### config.mk
export PLATFORM = asap7
export DESIGN_NAME = connect4_game_ctrl_flat
export DESIGN_NICKNAME = d
export VERILOG_FILES = /design/src/rtl/connect4_game_if.sv /design/src/rtl/connect4_game_ctrl.sv /design/src/flat_wrapper.sv
export SDC_FILE = /design/constraint.sdc
export NUM_CORES = 1
export LEC_CHECK = 0
export ABC_AREA = 1
export BUFFER_PORTS_ARGS = -buffer_cell BUFx2_ASAP7_75t_R
export CAP_MARGIN = 20
export CORE_ASPECT_RATIO = 0.9
export CORE_MARGIN = 1
export CORE_UTILIZATION = 40
export CORNER = BC
export DETAILED_ROUTE_END_ITERATION = 16
export SLEW_MARGIN = 20
export SYNTH_ARGS = -nofsm -noshare
export SYNTH_HDL_FRONTEND = slang
export SYNTH_SLANG_ARGS = --single-unit
export TNS_END_PERCENT = 10
### constraint.sdc
# times in ps, capacitances in fF
create_clock -name clk -period 890 [get_ports clk]
set_input_delay 222.5 -clock clk [delete_from_list [all_inputs] [get_ports clk]]
set_output_delay 222.5 -clock clk [all_outputs]
set_load 2 [all_outputs]
### src/rtl/connect4_game_if.sv
// Move request / result bundle between the input front-end and the Connect-4 sequencer.
// The board array is carried here as well because the VGA board renderer reads it.
interface connect4_game_if #(
    parameter int ROWS = 6,
    parameter int COLS = 7
);
    logic                             move_valid;
    logic [2:0]                       move_col;
    logic                             ready;
    logic                             move_ack;
    logic                             move_err;
    logic                             cur_player;
    logic [ROWS-1:0][COLS-1:0][1:0]   board;
    logic                             player1_win;
    logic                             player2_win;
    logic                             draw;

    modport master (
        output move_valid, move_col,
        input  ready, move_ack, move_err, cur_player, board,
               player1_win, player2_win, draw
    );

    modport slave (
        input  move_valid, move_col,
        output ready, move_ack, move_err, cur_player, board,
               player1_win, player2_win, draw
    );
endinterface

### src/rtl/connect4_game_ctrl.sv
// Connect-4 sequencer: drops pieces with gravity, then walks out from the placed cell
// in four directions and both senses to detect a win. It also tracks turns and the draw.
module connect4_game_ctrl #(
    parameter int ROWS    = 6,
    parameter int COLS    = 7,
    parameter int WIN_LEN = 4
) (
    input  logic            clk,
    input  logic            rst,
    input  logic            new_game,
    connect4_game_if.slave  bus
);
    typedef enum logic [2:0] {IDLE, SCAN, PLACE, WALK, OVER} state_t;
    typedef logic [ROWS-1:0][COLS-1:0][1:0] board_t;

    localparam logic [2:0]        LAST_ROW = 3'(ROWS - 1);
    localparam logic [3:0]        COLS_W   = 4'(COLS);
    localparam logic [3:0]        WIN_W    = 4'(WIN_LEN);
    localparam logic [5:0]        CELLS    = 6'(ROWS * COLS);
    localparam logic signed [4:0] ROWS_S   = 5'(ROWS);
    localparam logic signed [4:0] COLS_S   = 5'(COLS);

    state_t     state_q, state_d;
    board_t     board_q, board_d;
    logic       cur_player_q, cur_player_d;
    logic       p1_win_q, p1_win_d;
    logic       p2_win_q, p2_win_d;
    logic       draw_q, draw_d;
    logic [5:0] move_cnt_q, move_cnt_d;
    logic [2:0] r_q, r_d;
    logic [2:0] c_q, c_d;
    logic [3:0] cnt_q, cnt_d;
    logic [3:0] k_q, k_d;
    logic [1:0] dir_q, dir_d;
    logic       sense_q, sense_d;
    logic       ack_q, ack_d;
    logic       err_q, err_d;

    logic [1:0]        code;
    logic signed [4:0] ks, dr, dc, pr, pc;
    logic [2:0]        pr_idx, pc_idx;
    logic              in_bounds, probe_hit;

    always_ff @(posedge clk or posedge rst) begin
        if (rst) begin
            state_q      <= IDLE;
            board_q      <= '0;
            cur_player_q <= 1'b0;
            p1_win_q     <= 1'b0;
            p2_win_q     <= 1'b0;
            draw_q       <= 1'b0;
            move_cnt_q   <= '0;
            r_q          <= '0;
            c_q          <= '0;
            cnt_q        <= '0;
            k_q          <= '0;
            dir_q        <= '0;
            sense_q      <= 1'b0;
            ack_q        <= 1'b0;
            err_q        <= 1'b0;
        end else begin
            state_q      <= state_d;
            board_q      <= board_d;
            cur_player_q <= cur_player_d;
            p1_win_q     <= p1_win_d;
            p2_win_q     <= p2_win_d;
            draw_q       <= draw_d;
            move_cnt_q   <= move_cnt_d;
            r_q          <= r_d;
            c_q          <= c_d;
            cnt_q        <= cnt_d;
            k_q          <= k_d;
            dir_q        <= dir_d;
            sense_q      <= sense_d;
            ack_q        <= ack_d;
            err_q        <= err_d;
        end
    end

    // Probe cell at distance k from the placed piece; sense '-' mirrors the direction.
    always_comb begin
        code = cur_player_q ? 2'b01 : 2'b10;
        ks   = $signed({1'b0, k_q});
        dr   = '0;
        dc   = '0;
        case (dir_q)
            2'd0: begin dr = '0;  dc = ks;  end
            2'd1: begin dr = ks;  dc = '0;  end
            2'd2: begin dr = ks;  dc = ks;  end
            default: begin dr = ks; dc = -ks; end
        endcase
        if (sense_q) begin
            dr = -dr;
            dc = -dc;
        end
        pr        = $signed({2'b00, r_q}) + dr;
        pc        = $signed({2'b00, c_q}) + dc;
        pr_idx    = pr[2:0];
        pc_idx    = pc[2:0];
        in_bounds = (pr >= 0) && (pr < ROWS_S) && (pc >= 0) && (pc < COLS_S);
        probe_hit = in_bounds && (board_q[pr_idx][pc_idx] == code);
    end

    always_comb begin
        state_d      = state_q;
        board_d      = board_q;
        cur_player_d = cur_player_q;
        p1_win_d     = p1_win_q;
        p2_win_d     = p2_win_q;
        draw_d       = draw_q;
        move_cnt_d   = move_cnt_q;
        r_d          = r_q;
        c_d          = c_q;
        cnt_d        = cnt_q;
        k_d          = k_q;
        dir_d        = dir_q;
        sense_d      = sense_q;
        ack_d        = 1'b0;
        err_d        = 1'b0;

        case (state_q)
            IDLE: begin
                if (bus.move_valid) begin
                    if ({1'b0, bus.move_col} >= COLS_W) begin
                        err_d = 1'b1;
                    end else begin
                        c_d     = bus.move_col;
                        r_d     = LAST_ROW;
                        state_d = SCAN;
                    end
                end
            end
            SCAN: begin
                if (board_q[r_q][c_q] == 2'b00) begin
                    state_d = PLACE;
                end else if (r_q == 3'd0) begin
                    err_d   = 1'b1;
                    state_d = IDLE;
                end else begin
                    r_d = r_q - 3'd1;
                end
            end
            PLACE: begin
                board_d[r_q][c_q] = code;
                cnt_d   = 4'd1;
                dir_d   = 2'd0;
                sense_d = 1'b0;
                k_d     = 4'd1;
                state_d = WALK;
            end
            WALK: begin
                if (probe_hit) begin
                    cnt_d = cnt_q + 4'd1;
                    k_d   = k_q + 4'd1;
                    if (cnt_q + 4'd1 >= WIN_W) begin
                        ack_d   = 1'b1;
                        state_d = OVER;
                        if (cur_player_q) p2_win_d = 1'b1;
                        else              p1_win_d = 1'b1;
                    end
                end else if (!sense_q) begin
                    sense_d = 1'b1;
                    k_d     = 4'd1;
                end else if (dir_q != 2'd3) begin
                    dir_d   = dir_q + 2'd1;
                    cnt_d   = 4'd1;
                    sense_d = 1'b0;
                    k_d     = 4'd1;
                end else begin
                    ack_d      = 1'b1;
                    move_cnt_d = move_cnt_q + 6'd1;
                    if (move_cnt_q + 6'd1 == CELLS) begin
                        draw_d  = 1'b1;
                        state_d = OVER;
                    end else begin
                        cur_player_d = ~cur_player_q;
                        state_d      = IDLE;
                    end
                end
            end
            OVER:    state_d = OVER;
            default: state_d = IDLE;
        endcase

        // Synchronous clear overrides any move in flight, including one sampled this cycle.
        if (new_game) begin
            state_d      = IDLE;
            board_d      = '0;
            cur_player_d = 1'b0;
            p1_win_d     = 1'b0;
            p2_win_d     = 1'b0;
            draw_d       = 1'b0;
            move_cnt_d   = '0;
            r_d          = '0;
            c_d          = '0;
            cnt_d        = '0;
            k_d          = '0;
            dir_d        = '0;
            sense_d      = 1'b0;
            ack_d        = 1'b0;
            err_d        = 1'b0;
        end
    end

    always_comb begin
        bus.ready       = (state_q == IDLE);
        bus.move_ack    = ack_q;
        bus.move_err    = err_q;
        bus.cur_player  = cur_player_q;
        bus.board       = board_q;
        bus.player1_win = p1_win_q;
        bus.player2_win = p2_win_q;
        bus.draw        = draw_q;
    end
endmodule

### src/flat_wrapper.sv
// flat-port wrapper written by rule: the top's interface ports become plain ports
module connect4_game_ctrl_flat 
#(
    parameter int ROWS    = 6,
    parameter int COLS    = 7,
    parameter int WIN_LEN = 4
)
  (clk, rst, new_game, bus_move_valid, bus_move_col, bus_ready, bus_move_ack, bus_move_err, bus_cur_player, bus_board, bus_player1_win, bus_player2_win, bus_draw);
  connect4_game_if #(.ROWS(ROWS), .COLS(COLS)) bus_i ();
  input  logic clk;
  input  logic rst;
  input  logic new_game;
  input wire logic [$bits(bus_i.move_valid)-1:0] bus_move_valid;
  input wire logic [$bits(bus_i.move_col)-1:0] bus_move_col;
  output wire logic [$bits(bus_i.ready)-1:0] bus_ready;
  output wire logic [$bits(bus_i.move_ack)-1:0] bus_move_ack;
  output wire logic [$bits(bus_i.move_err)-1:0] bus_move_err;
  output wire logic [$bits(bus_i.cur_player)-1:0] bus_cur_player;
  output wire logic [$bits(bus_i.board)-1:0] bus_board;
  output wire logic [$bits(bus_i.player1_win)-1:0] bus_player1_win;
  output wire logic [$bits(bus_i.player2_win)-1:0] bus_player2_win;
  output wire logic [$bits(bus_i.draw)-1:0] bus_draw;
  assign bus_i.move_valid = bus_move_valid;
  assign bus_i.move_col = bus_move_col;
  assign bus_ready = bus_i.ready;
  assign bus_move_ack = bus_i.move_ack;
  assign bus_move_err = bus_i.move_err;
  assign bus_cur_player = bus_i.cur_player;
  assign bus_board = bus_i.board;
  assign bus_player1_win = bus_i.player1_win;
  assign bus_player2_win = bus_i.player2_win;
  assign bus_draw = bus_i.draw;
  connect4_game_ctrl #(.ROWS(ROWS), .COLS(COLS), .WIN_LEN(WIN_LEN)) u_core (.clk(clk), .rst(rst), .new_game(new_game), .bus(bus_i));
endmodule
## Yosys cells after proc, flatten, opt, wreduce, memory -nomap -nowiden

Cells that the tools add are included.

| word-level totals | value |
|---|---|
| register bits | 116 |
| bits in latches | 0 |
| memory bits (writable) | 0 |
| ROM bits | 0 |
| bits of input ports | 7 |
| output and inout bits | 91 |
| logic and storage cells | 238 |
| memories kept | 0 |

| operators by class | value |
|---|---|
| add/sub/neg operators | 10 |
| $mul | 0 |
| divide/modulo/power cells | 0 |
| magnitude comparators | 12 |
| equality and inequality tests | 27 |
| shift operators | 0 |
| multiplexer cells | 98 |
| bitwise operators | 1 |
| reduce and logical (&&, ||, !) cells | 34 |

Operators with widths:

| kind | count |
|---|---|
| 84-bit 2-to-1 mux | 2 |
| 14-bit binary-select mux with 3-bit select | 2 |
| 84-bit bitwise mux | 1 |
| 3-bit 2-to-1 mux | 19 |
| 14-bit demux with 3-bit select | 1 |
| 14-bit 2-to-1 mux | 3 |
| 1-bit 2-to-1 mux | 36 |
| 4-bit 2-to-1 mux | 8 |
| 6-bit 2-to-1 mux | 5 |
| 2-bit nonzero test | 9 |
| 3-bit by 4-bit less-than comparator with 1-bit output (second input constant) | 4 |
| 2-bit 2-to-1 mux | 8 |
| 4-bit one-hot mux with 2 select lines | 2 |
| 4-bit AND reduction | 4 |
| 3-bit != test (second input constant) | 5 |
| 3-bit one-hot mux with 5 select lines | 1 |
| 5-bit AND reduction | 3 |
| 2-bit binary-select mux with 3-bit select | 2 |
| 2-bit != test (second input constant) | 6 |
| 4-bit by 2-bit != test with 1-bit output (second input constant) | 3 |
| 4-bit by 5-bit adder with 5-bit output | 2 |
| 5-bit by 1-bit greater-or-equal comparator with 1-bit output (second input constant) | 2 |
| 5-bit by 4-bit less-than comparator with 1-bit output (second input constant) | 2 |
| 5-bit 2-to-1 mux | 2 |
| other kinds (34) | 50 |

## Logic depth before layout (Yosys ltp)

Gate-level depths: netlist of the first run.

| depth | value |
|---|---|
| depth after elaboration | 14 |
| mapped depth | 24 |
| gate-level depth less buffers | 22 |

## Least setup slack after synthesis of the first run

Ideal clock, no wire load.

| timing path | value |
|---|---|
| path type | register to register |
| start point | register u_core.sense_q |
| end point | register u_core.move_cnt_q[1] |
| setup time | 14.8 ps |
| arrival | 447.1 ps |
| required time | 875.2 ps |
| path slack | 428.1 ps |
| stages on the path, launching flop included | 23 |
| path buffers | 3 |
| clock period less this slack | 461.9 ps |
| path through | DFFASRHQNx1 -> BUFx2 -> INVx1 -> AO21x1 -> INVx1 -> AO32x1 -> FAx1 -> FAx1 -> BUFx2 -> INVx1 -> BUFx2 -> AND3x1 -> OAI21x1 -> AOI21x1 -> NOR3x1 -> OAI21x1 -> OAI21x1 -> NOR2x1 -> NOR2x1 -> OAI21x1 -> NOR2x2 -> AO21x1 -> NOR2x1 |

| on the way | value |
|---|---|
| longest elaborated chain between the ends | 10 |
| elaborated cells between the ends (all ways) | 20 |
| classes of those cells | add/sub: 2; order compare: 4; eq/ne: 2; mux: 6; reduce/logical: 6 |

Ends and longest elaborated chain:

| item | line | RTL |
|---|---|---|
| from (decl) | connect4_game_ctrl.sv:35 | `logic sense_q, sense_d;` |
| from (signal assigned) | connect4_game_ctrl.sv:74 | `sense_q <= sense_d;` |
| 5-bit 2-to-1 mux | connect4_game_ctrl.sv:92 | `if (sense_q) begin` |
| 4-bit by 5-bit adder with 5-bit output | connect4_game_ctrl.sv:96 | `pr = $signed({2'b00, r_q}) + dr;` |
| 14-bit binary-select mux with 3-bit select | connect4_game_ctrl.sv:101 | `probe_hit = in_bounds && (board_q[pr_idx][pc_idx] == code);` |
| 14-bit 2-to-1 mux (implied by the code) | connect4_game_ctrl.sv:101 |  |
| 2-bit binary-select mux with 3-bit select | connect4_game_ctrl.sv:101 |  |
| 2-bit 2-to-1 mux (implied by the code) | connect4_game_ctrl.sv:101 |  |
| 2-bit == test | connect4_game_ctrl.sv:101 |  |
| 1-bit logical AND | connect4_game_ctrl.sv:101 |  |
| 2-bit != test (no source line) | - |  |
| 4-bit AND reduction (no source line) (*) | - |  |
| to (signal assigned) | connect4_game_ctrl.sv:68 | `move_cnt_q <= move_cnt_d;` |
| to (decl) | connect4_game_ctrl.sv:29 | `logic [5:0] move_cnt_q, move_cnt_d;` |

Every way passes the cells marked *; elsewhere a longest branch is shown, timed or not. The select of a mux whose other input is x is not followed.
A chain may end at the register's enable or synchronous reset.

## Final worst setup path of the first run

| timing path | value |
|---|---|
| start point | register u_core.sense_q |
| end point | register u_core.move_cnt_q[0] |

The elaborated chain is that of the path after synthesis.

==> results.tsv, run 1 <==
metric	value	unit
cp_max_fo	16	
grt_max_degree	62	
dpl_worst_slack	330.5	ps
slew_viol_final	0	
remaining_drc_errors	0	
synth-xor-area-share	2.121	%
tritoncts	built	
fin_crit_sh	64.07	%
drv_cap	0	
grt_pass1_wl	5.119	mm
viasPerCell	7.859	
vias	10075	
startpoint_type	flop	
dp_cells	1247	
drive_gt1_share	21.69	%
syn_inst	965	
syn_area	121.7	um^2
tightest_slew	174.0	ps
finalNetCount	1160	
clock_path_buffers	2	
synth_comb_area_leader	compound AO/OA/AOI/OAI gates	
ctsHoldBuffers	0	
synth-main-ff-cell	DFFASRHQNx1	
status	finished, final reports clean	
use_m2	28.04	%
grt_busiest_layer	M2	
synth-seq-cells	116	
grt_util_m3	20.73	%
cts_resized	0	
area_growth	14.61	%
routed_wl	3.446	mm
clkTransAtPathRegs	12	ps
io_buffers	97	
numCtsBuffers	17	
clock_latency	64	ps
ant_nets	0	
finalHoldViolations	0	
p_per_area	7130	nW/um^2
synth_compound_area_share	31.33	%
track_usage	11.04	%
fin_skew	4.973	ps
clock_sinks	116	
grt_use_m4	3.490	%
fin_util	47.03	%
gp_congestion	0.6068	
postPlaceCellArea	133.2	um^2
rsz0062_at_grt	no	
hold_class	reg -> reg	
dr.first_iter.drc_count	220	
relSlewSlack	45.63	%
grt-ovfl-total	0	
yosysWarnings	1	
fmax	1754	MHz
wl_per_cell	2.688	um
cp.arrival	617	ps
fin_cells	1282	
min_period	570.2	ps
diodes	0	
final_cell_area	139.5	um^2
holdPathStages	1	
end_kind	flop	
setup_violations	0	
fin_setup_tns	0	ps
setup_slack	319.8	ps
synth_async_sr_flop_share	100.0	%
syn_area_per_cell	0.1261	um^2
grt_pass1_vias	8748	
dr.pass1.iters	4	
yosys.area_share.adder	0.6710	%
hpwl	2.465	mm
ir_worst_vdd	3279	uV
start_util	41.03	%
ys_types	38	
die_area	378.1	um^2
fp.dieH	18.55	um
yosysSeqAreaShare	36.14	%
critPathRequiredTime	937	ps
p_leak	71.40	nW
reg2regPathDepth	22	
cts_max_level	4	
placementRows	60	
crit_type	reg -> reg	
yosys.area_share.simple	19.88	%
cts_root_buf	BUFx4	
cts_setup_buffers	0	
coreArea	296.6	um^2
n_fill_cell	1603	
fp.dieW	20.39	um
io_pins	98	
[where the power goes]
| part | internal, mW | switching [mW] |
|---|---|---|
| sequential | 0.130 | 0.0297 |
| clock | 0.162 | 0.0884 |
| combinational | 0.186 | 0.399 |
| total | 0.478 | 0.517 |
[cell usage after synthesis, types with 5 or more instances]
master | number | area share (%)
AO32x1 | 83 | 8.0
OAI21x1 | 60 | 5.8
NOR2x2 | 5 | 0.60
BUFx2 | 46 | 2.8
AOI211x1 | 6 | 0.86
XOR2x2 | 11 | 1.4
AND4x1 | 5 | 0.42
NAND2x1 | 86 | 6.2
INVx1 | 165 | 5.9
BUFx6f | 6 | 0.72
AND3x1 | 41 | 2.9
AOI21x1 | 64 | 6.1
AO21x1 | 59 | 4.2
NOR2x1 | 76 | 5.5
AND2x2 | 28 | 2.0
DFFASRHQNx1 | 116 | 36
NAND3x1 | 6 | 0.79
OA21x2 | 55 | 4.6
[routing by layer]
metal	part of all wire, %	wire length, um
M2	40	1379
M7	0	0
M3	46	1590
M6	0.12	4
M4	12	411
M5	1.7	60
[critical path: stages (launching register included)]
cell         delay, ps
DFFASRHQNx1         57
INVx1               38
AO21x1              24
INVx1                7
AO32x1              27
FAx1                47
BUFx3               32
INVx1               65
NOR2x1              34
INVx1               32
OAI21x1             12
AOI21x1             12
OAI21x1             14
AOI21x1             16
INVx1               10
AOI21x1             10
NOR2x1              12
NAND2x1             13
NAND2x1             13
AOI21x1             20
NAND2x1             19
XOR2x1              22
NOR2x1               8
[state kept, by name, summed over array words and instances (netlist names), 2 cells and up]
| register | cells |
|---|---|
| u_core.cnt_q | 4 |
| u_core.move_cnt_q | 6 |
| u_core.dir_q | 2 |
| u_core.r_q | 3 |
| u_core.state_q | 3 |
| u_core.c_q | 3 |
| u_core.bus.board | 84 |
| u_core.k_q | 4 |
[final timing paths]
check,start,to,slack [ps]
max,u_core.sense_q$_DFFE_PP0P_,u_core.move_cnt_q[0]$_DFFE_PP0P_,320
min,u_core.cnt_q[2]$_DFFE_PP0P_,u_core.cnt_q[2]$_DFFE_PP0P_,39
max reg2reg,u_core.sense_q$_DFFE_PP0P_,u_core.move_cnt_q[0]$_DFFE_PP0P_,320
min reg2reg,u_core.cnt_q[2]$_DFFE_PP0P_,u_core.cnt_q[2]$_DFFE_PP0P_,39
max in group asynchronous,rst,u_core.bus.board[71]$_DFFE_PP0P_,604
min in group asynchronous,rst,u_core.bus.move_err$_DFF_PP0_,174
[metrics by stage]
step                hold slack (ps)  total power, mW
floorplan                     36.93           0.6770
global placement              38.52           0.7365
detailed placement            38.09           0.7392
CTS                           38.90           0.9888
global route                  40.03            1.028
finish                        38.91           0.9944
[cells in the final DEF, fill, tap and decap left out, types with 2 or more instances in the layout]
cell type	n
AND2x2	28
NOR2x2	5
INVx1	164
BUFx8	4
AO22x1	4
BUFx3	5
FAx1	4
OR3x1	2
INVx3	5
OA211x2	4
DFFASRHQNx1	116
AND3x1	41
BUFx10	18
NOR2x1	76
OAI21x1	60
INVx2	3
TIEHIx1	116
BUFx2	99
AOI211x1	6
OR4x1	4
AOI22x1	4
OA21x2	55
AND5x1	2
XNOR2x2	4
AND4x1	5
AO32x1	83
NAND3x1	6
AO21x1	59
NOR3x1	3
XOR2x2	11
AOI21x1	64
BUFx12	4
OAI22x1	4
NAND2x1	86
[cells by family after synthesis]
family | count (synthesis)
buffers and inverters | 223
and+or+nand+nor | 262
other | 1
DFF | 116
adders and majority gates | 4
AOI/OAI and AO/OA | 343
xor gates and xnor gates | 16
[final cells by class]
class / count / area, um^2 / share of cell area, %
clock buffers: 27 / 5.147 / 3.691
well taps: 120 / 3.499 / 2.509
repair buffers: 105 / 8.238 / 5.907
clock inverters: 5 / 0.3937 / 0.2823
inverters: 168 / 7.421 / 5.321
flip-flops and latches: 116 / 43.97 / 31.53
multi-input cells: 625 / 65.71 / 47.12
tie cells: 116 / 5.074 / 3.638
Note: power is estimated with default switching activity, not from simulation.
==> run 2: changes to the inputs <==
Settings changed: ABC_AREA 1 to 0.
Clock period 890 ps to 540 ps, I/O delays scaled along.
==> run 2 against run 1 <==
  * Clock skew up 0.19 ps
  * Non-clock buffer count up 12
  * Total power up 53%
  * Critical endpoint is now u_core.k_q[1]$_DFFE_PP0P_
==> results.tsv, run 2 <==
metric	value	unit
routed_wl	3.259	mm
final_cell_mix	INVx1 (127), DFFASRHQNx1 (116), TIEHIx1 (116)	
startpoint_type	flop	
yosysWarnings	1	
io_pins	98	
start_util	40.77	%
clock_sinks	116	
synth_top_cell_by_area	DFFASRHQNx1	
cts_max_level	4	
viasPerCell	7.910	
yosysSeqAreaShare	36.48	%
remaining_drc_errors	0	
synth_async_sr_flop_share	100.0	%
synth-main-ff-cell	DFFASRHQNx1	
critPathRequiredTime	588	ps
drv_cap	0	
finalNetCount	1140	
coreArea	295.7	um^2
holdWs	39.95	ps
grt_pass1_wl	4.837	mm
slew_viol_final	0	
rsz0062_at_grt	no	
yosys.cell_count.top_type	INVx1	
ys_types	40	
cp.arrival	559	ps
numCtsBuffers	17	
end_kind	flop	
syn_area	120.5	um^2
hpwl	2.315	mm
clock_path_buffers	2	
area_growth	14.08	%
mostFrequentLayoutCell	INVx1	
min_period	511.2	ps
dr.pass1.iters	4	
grt_pass1_vias	8507	
n_fill_cell	1623	
ant_nets	0	
synthTopCellsByArea	DFFASRHQNx1 (36%), AO21x1 (8.3%), OA211x2 (7.4%)	
cts_resized	0	
largest_reg_flops	84	
vias	9982	
clkTransAtPathRegs	14	ps
diodes	0	
finalHoldViolations	0	
cp_max_fo	14	
ys_top_cells_by_count	INVx1 (129), DFFASRHQNx1 (116), AO21x1 (115), OA211x2 (76), BUFx2 (73)	
tritoncts	built	
fin_crit_sh	94.67	%
syn_area_per_cell	0.1260	um^2
synth-seq-cells	116	
fmax	1956	MHz
ctsHoldBuffers	0	
p_leak	77.01	nW
ir_worst_vdd	3740	uV
grt_max_degree	117	
fin_setup_tns	0	ps
gp_congestion	0.5907	
die_area	374.9	um^2
cts_root_buf	BUFx4	
drive_gt1_share	32.05	%
clock_latency	65	ps
wl_per_cell	2.582	um
status	finished, final reports clean	
crit_type	reg -> reg	
p_per_area	11100	nW/um^2
setup_violations	0	
yosysTopAreaCellShare	36.48	%
track_usage	10.47	%
fin_skew	5.167	ps
fp.dieH	18.47	um
syn_inst	957	
fp.dieW	20.30	um
dr.first_iter.drc_count	255	
cts_setup_buffers	0	
tightest_slew	270.6	ps
hold_class	reg -> reg	
io_buffers	97	
grt-ovfl-total	0	
placementRows	60	
relSlewSlack	15.45	%
==> run 2: changes by cell type in the layout (fill, tap and decap cells not counted), moves of 17 or more <==
cell and change:
AO32x1 -73, OA211x2 +72, NOR2x1 -60, AO21x1 +56, AOI21x1 -51, AND2x2 +44, OAI21x1 -40, INVx1 -37
OR3x1 +32, NAND2x1 -23, AND3x1 +22, OA21x2 -17
==> run 2: cell families (layout without fill, tap and decap cells) <==
| logic type | count (synthesis) | after routing | share of synthesized area, % |
|---|---|---|---|
| AND/OR/NAND/NOR | 294 | 294 | 22.12 |
| buffers and inverters | 208 | 278 | 9.724 |
| other | 1 | 116 | 0.03628 |
| flip-flops | 116 | 116 | 36.48 |
| AO/OA/AOI/OAI | 326 | 326 | 29.93 |
| adder cells (fa/ha/maj) | 6 | 6 | 0.8950 |
| XOR/XNOR | 6 | 6 | 0.8104 |
==> run 2: report_power, final <==
| part | leakage [nW] | total (mW) | internal, mW | switching (mW) |
|---|---|---|---|---|
| registers | 11.6 | 0.254 | 0.220 | 0.0341 |
| clock network | 4.74 | 0.390 | 0.227 | 0.163 |
| logic | 60.6 | 0.882 | 0.386 | 0.496 |
==> run 2: layout make-up <==
type                       count  area, um^2  area share, %
sequential                   116       43.97          31.98
clock inverter                12       1.312         0.9542
inverter                     129       5.672          4.124
clock buffer                  20       4.068          2.958
multi-input combinational    632       64.81          47.13
timing repair buffer         117       9.113          6.626
tap                          120       3.499          2.545
tie                          116       5.074          3.690
==> run 2: final timing paths <==
| kind | from | to | slack (ps) | cells after the start |
|---|---|---|---|---|
| max | u_core.dir_q[1]$_DFFE_PP0P_ | u_core.k_q[1]$_DFFE_PP0P_ | 29 | 15 |
| min | u_core.bus.player2_win$_DFFE_PP0P_ | u_core.bus.player2_win$_DFFE_PP0P_ | 40 | 1 |
| max reg2reg | u_core.dir_q[1]$_DFFE_PP0P_ | u_core.k_q[1]$_DFFE_PP0P_ | 29 | 15 |
| min reg2reg | u_core.bus.player2_win$_DFFE_PP0P_ | u_core.bus.player2_win$_DFFE_PP0P_ | 40 | 1 |
| max in group asynchronous | rst | u_core.bus.board[60]$_DFFE_PP0P_ | 353 | 4 |
| min in group asynchronous | rst | u_core.bus.board[37]$_DFFE_PP0P_ | 91 | 3 |
==> run 2: per-layer routing <==
layer	vias up	global-route usage (%)	routed length, um
M7	-	0	0
M3	722	19.33	1491
M6	0	0	0
M1	3563	-	-
M5	0	2.019	64
M4	73	2.760	343
M2	5624	27.46	1359
==> run 2: critical path, cell delays in order, from the launching register on <==
cell,delay (ps)
DFFASRHQNx1,65
AOI21x1,15
NAND2x1,23
INVx1,13
FAx1,30
FAx1,66
NOR2x1,51
AO21x1,25
OR2x2,16
OA211x2,25
OA33x2,28
OA211x2,30
AOI22x1,18
OAI21x1,34
AOI21x1,24
OA31x2,27
==> run 2: stage by stage <==
step	std cells	utilization, %	power (mW)	setup WS [ps]	area [um^2]
finish	1262	46.51	1.526	28.77	137.5
global route	1262	46.51	1.574	12.34	137.5
CTS	1261	46.40	1.519	33.02	137.2
floorplan	1072	-	1.044	68.88	125.6
detailed placement	1229	44.58	1.129	37.94	131.8
global placement	1229	44.58	1.127	44.33	131.8
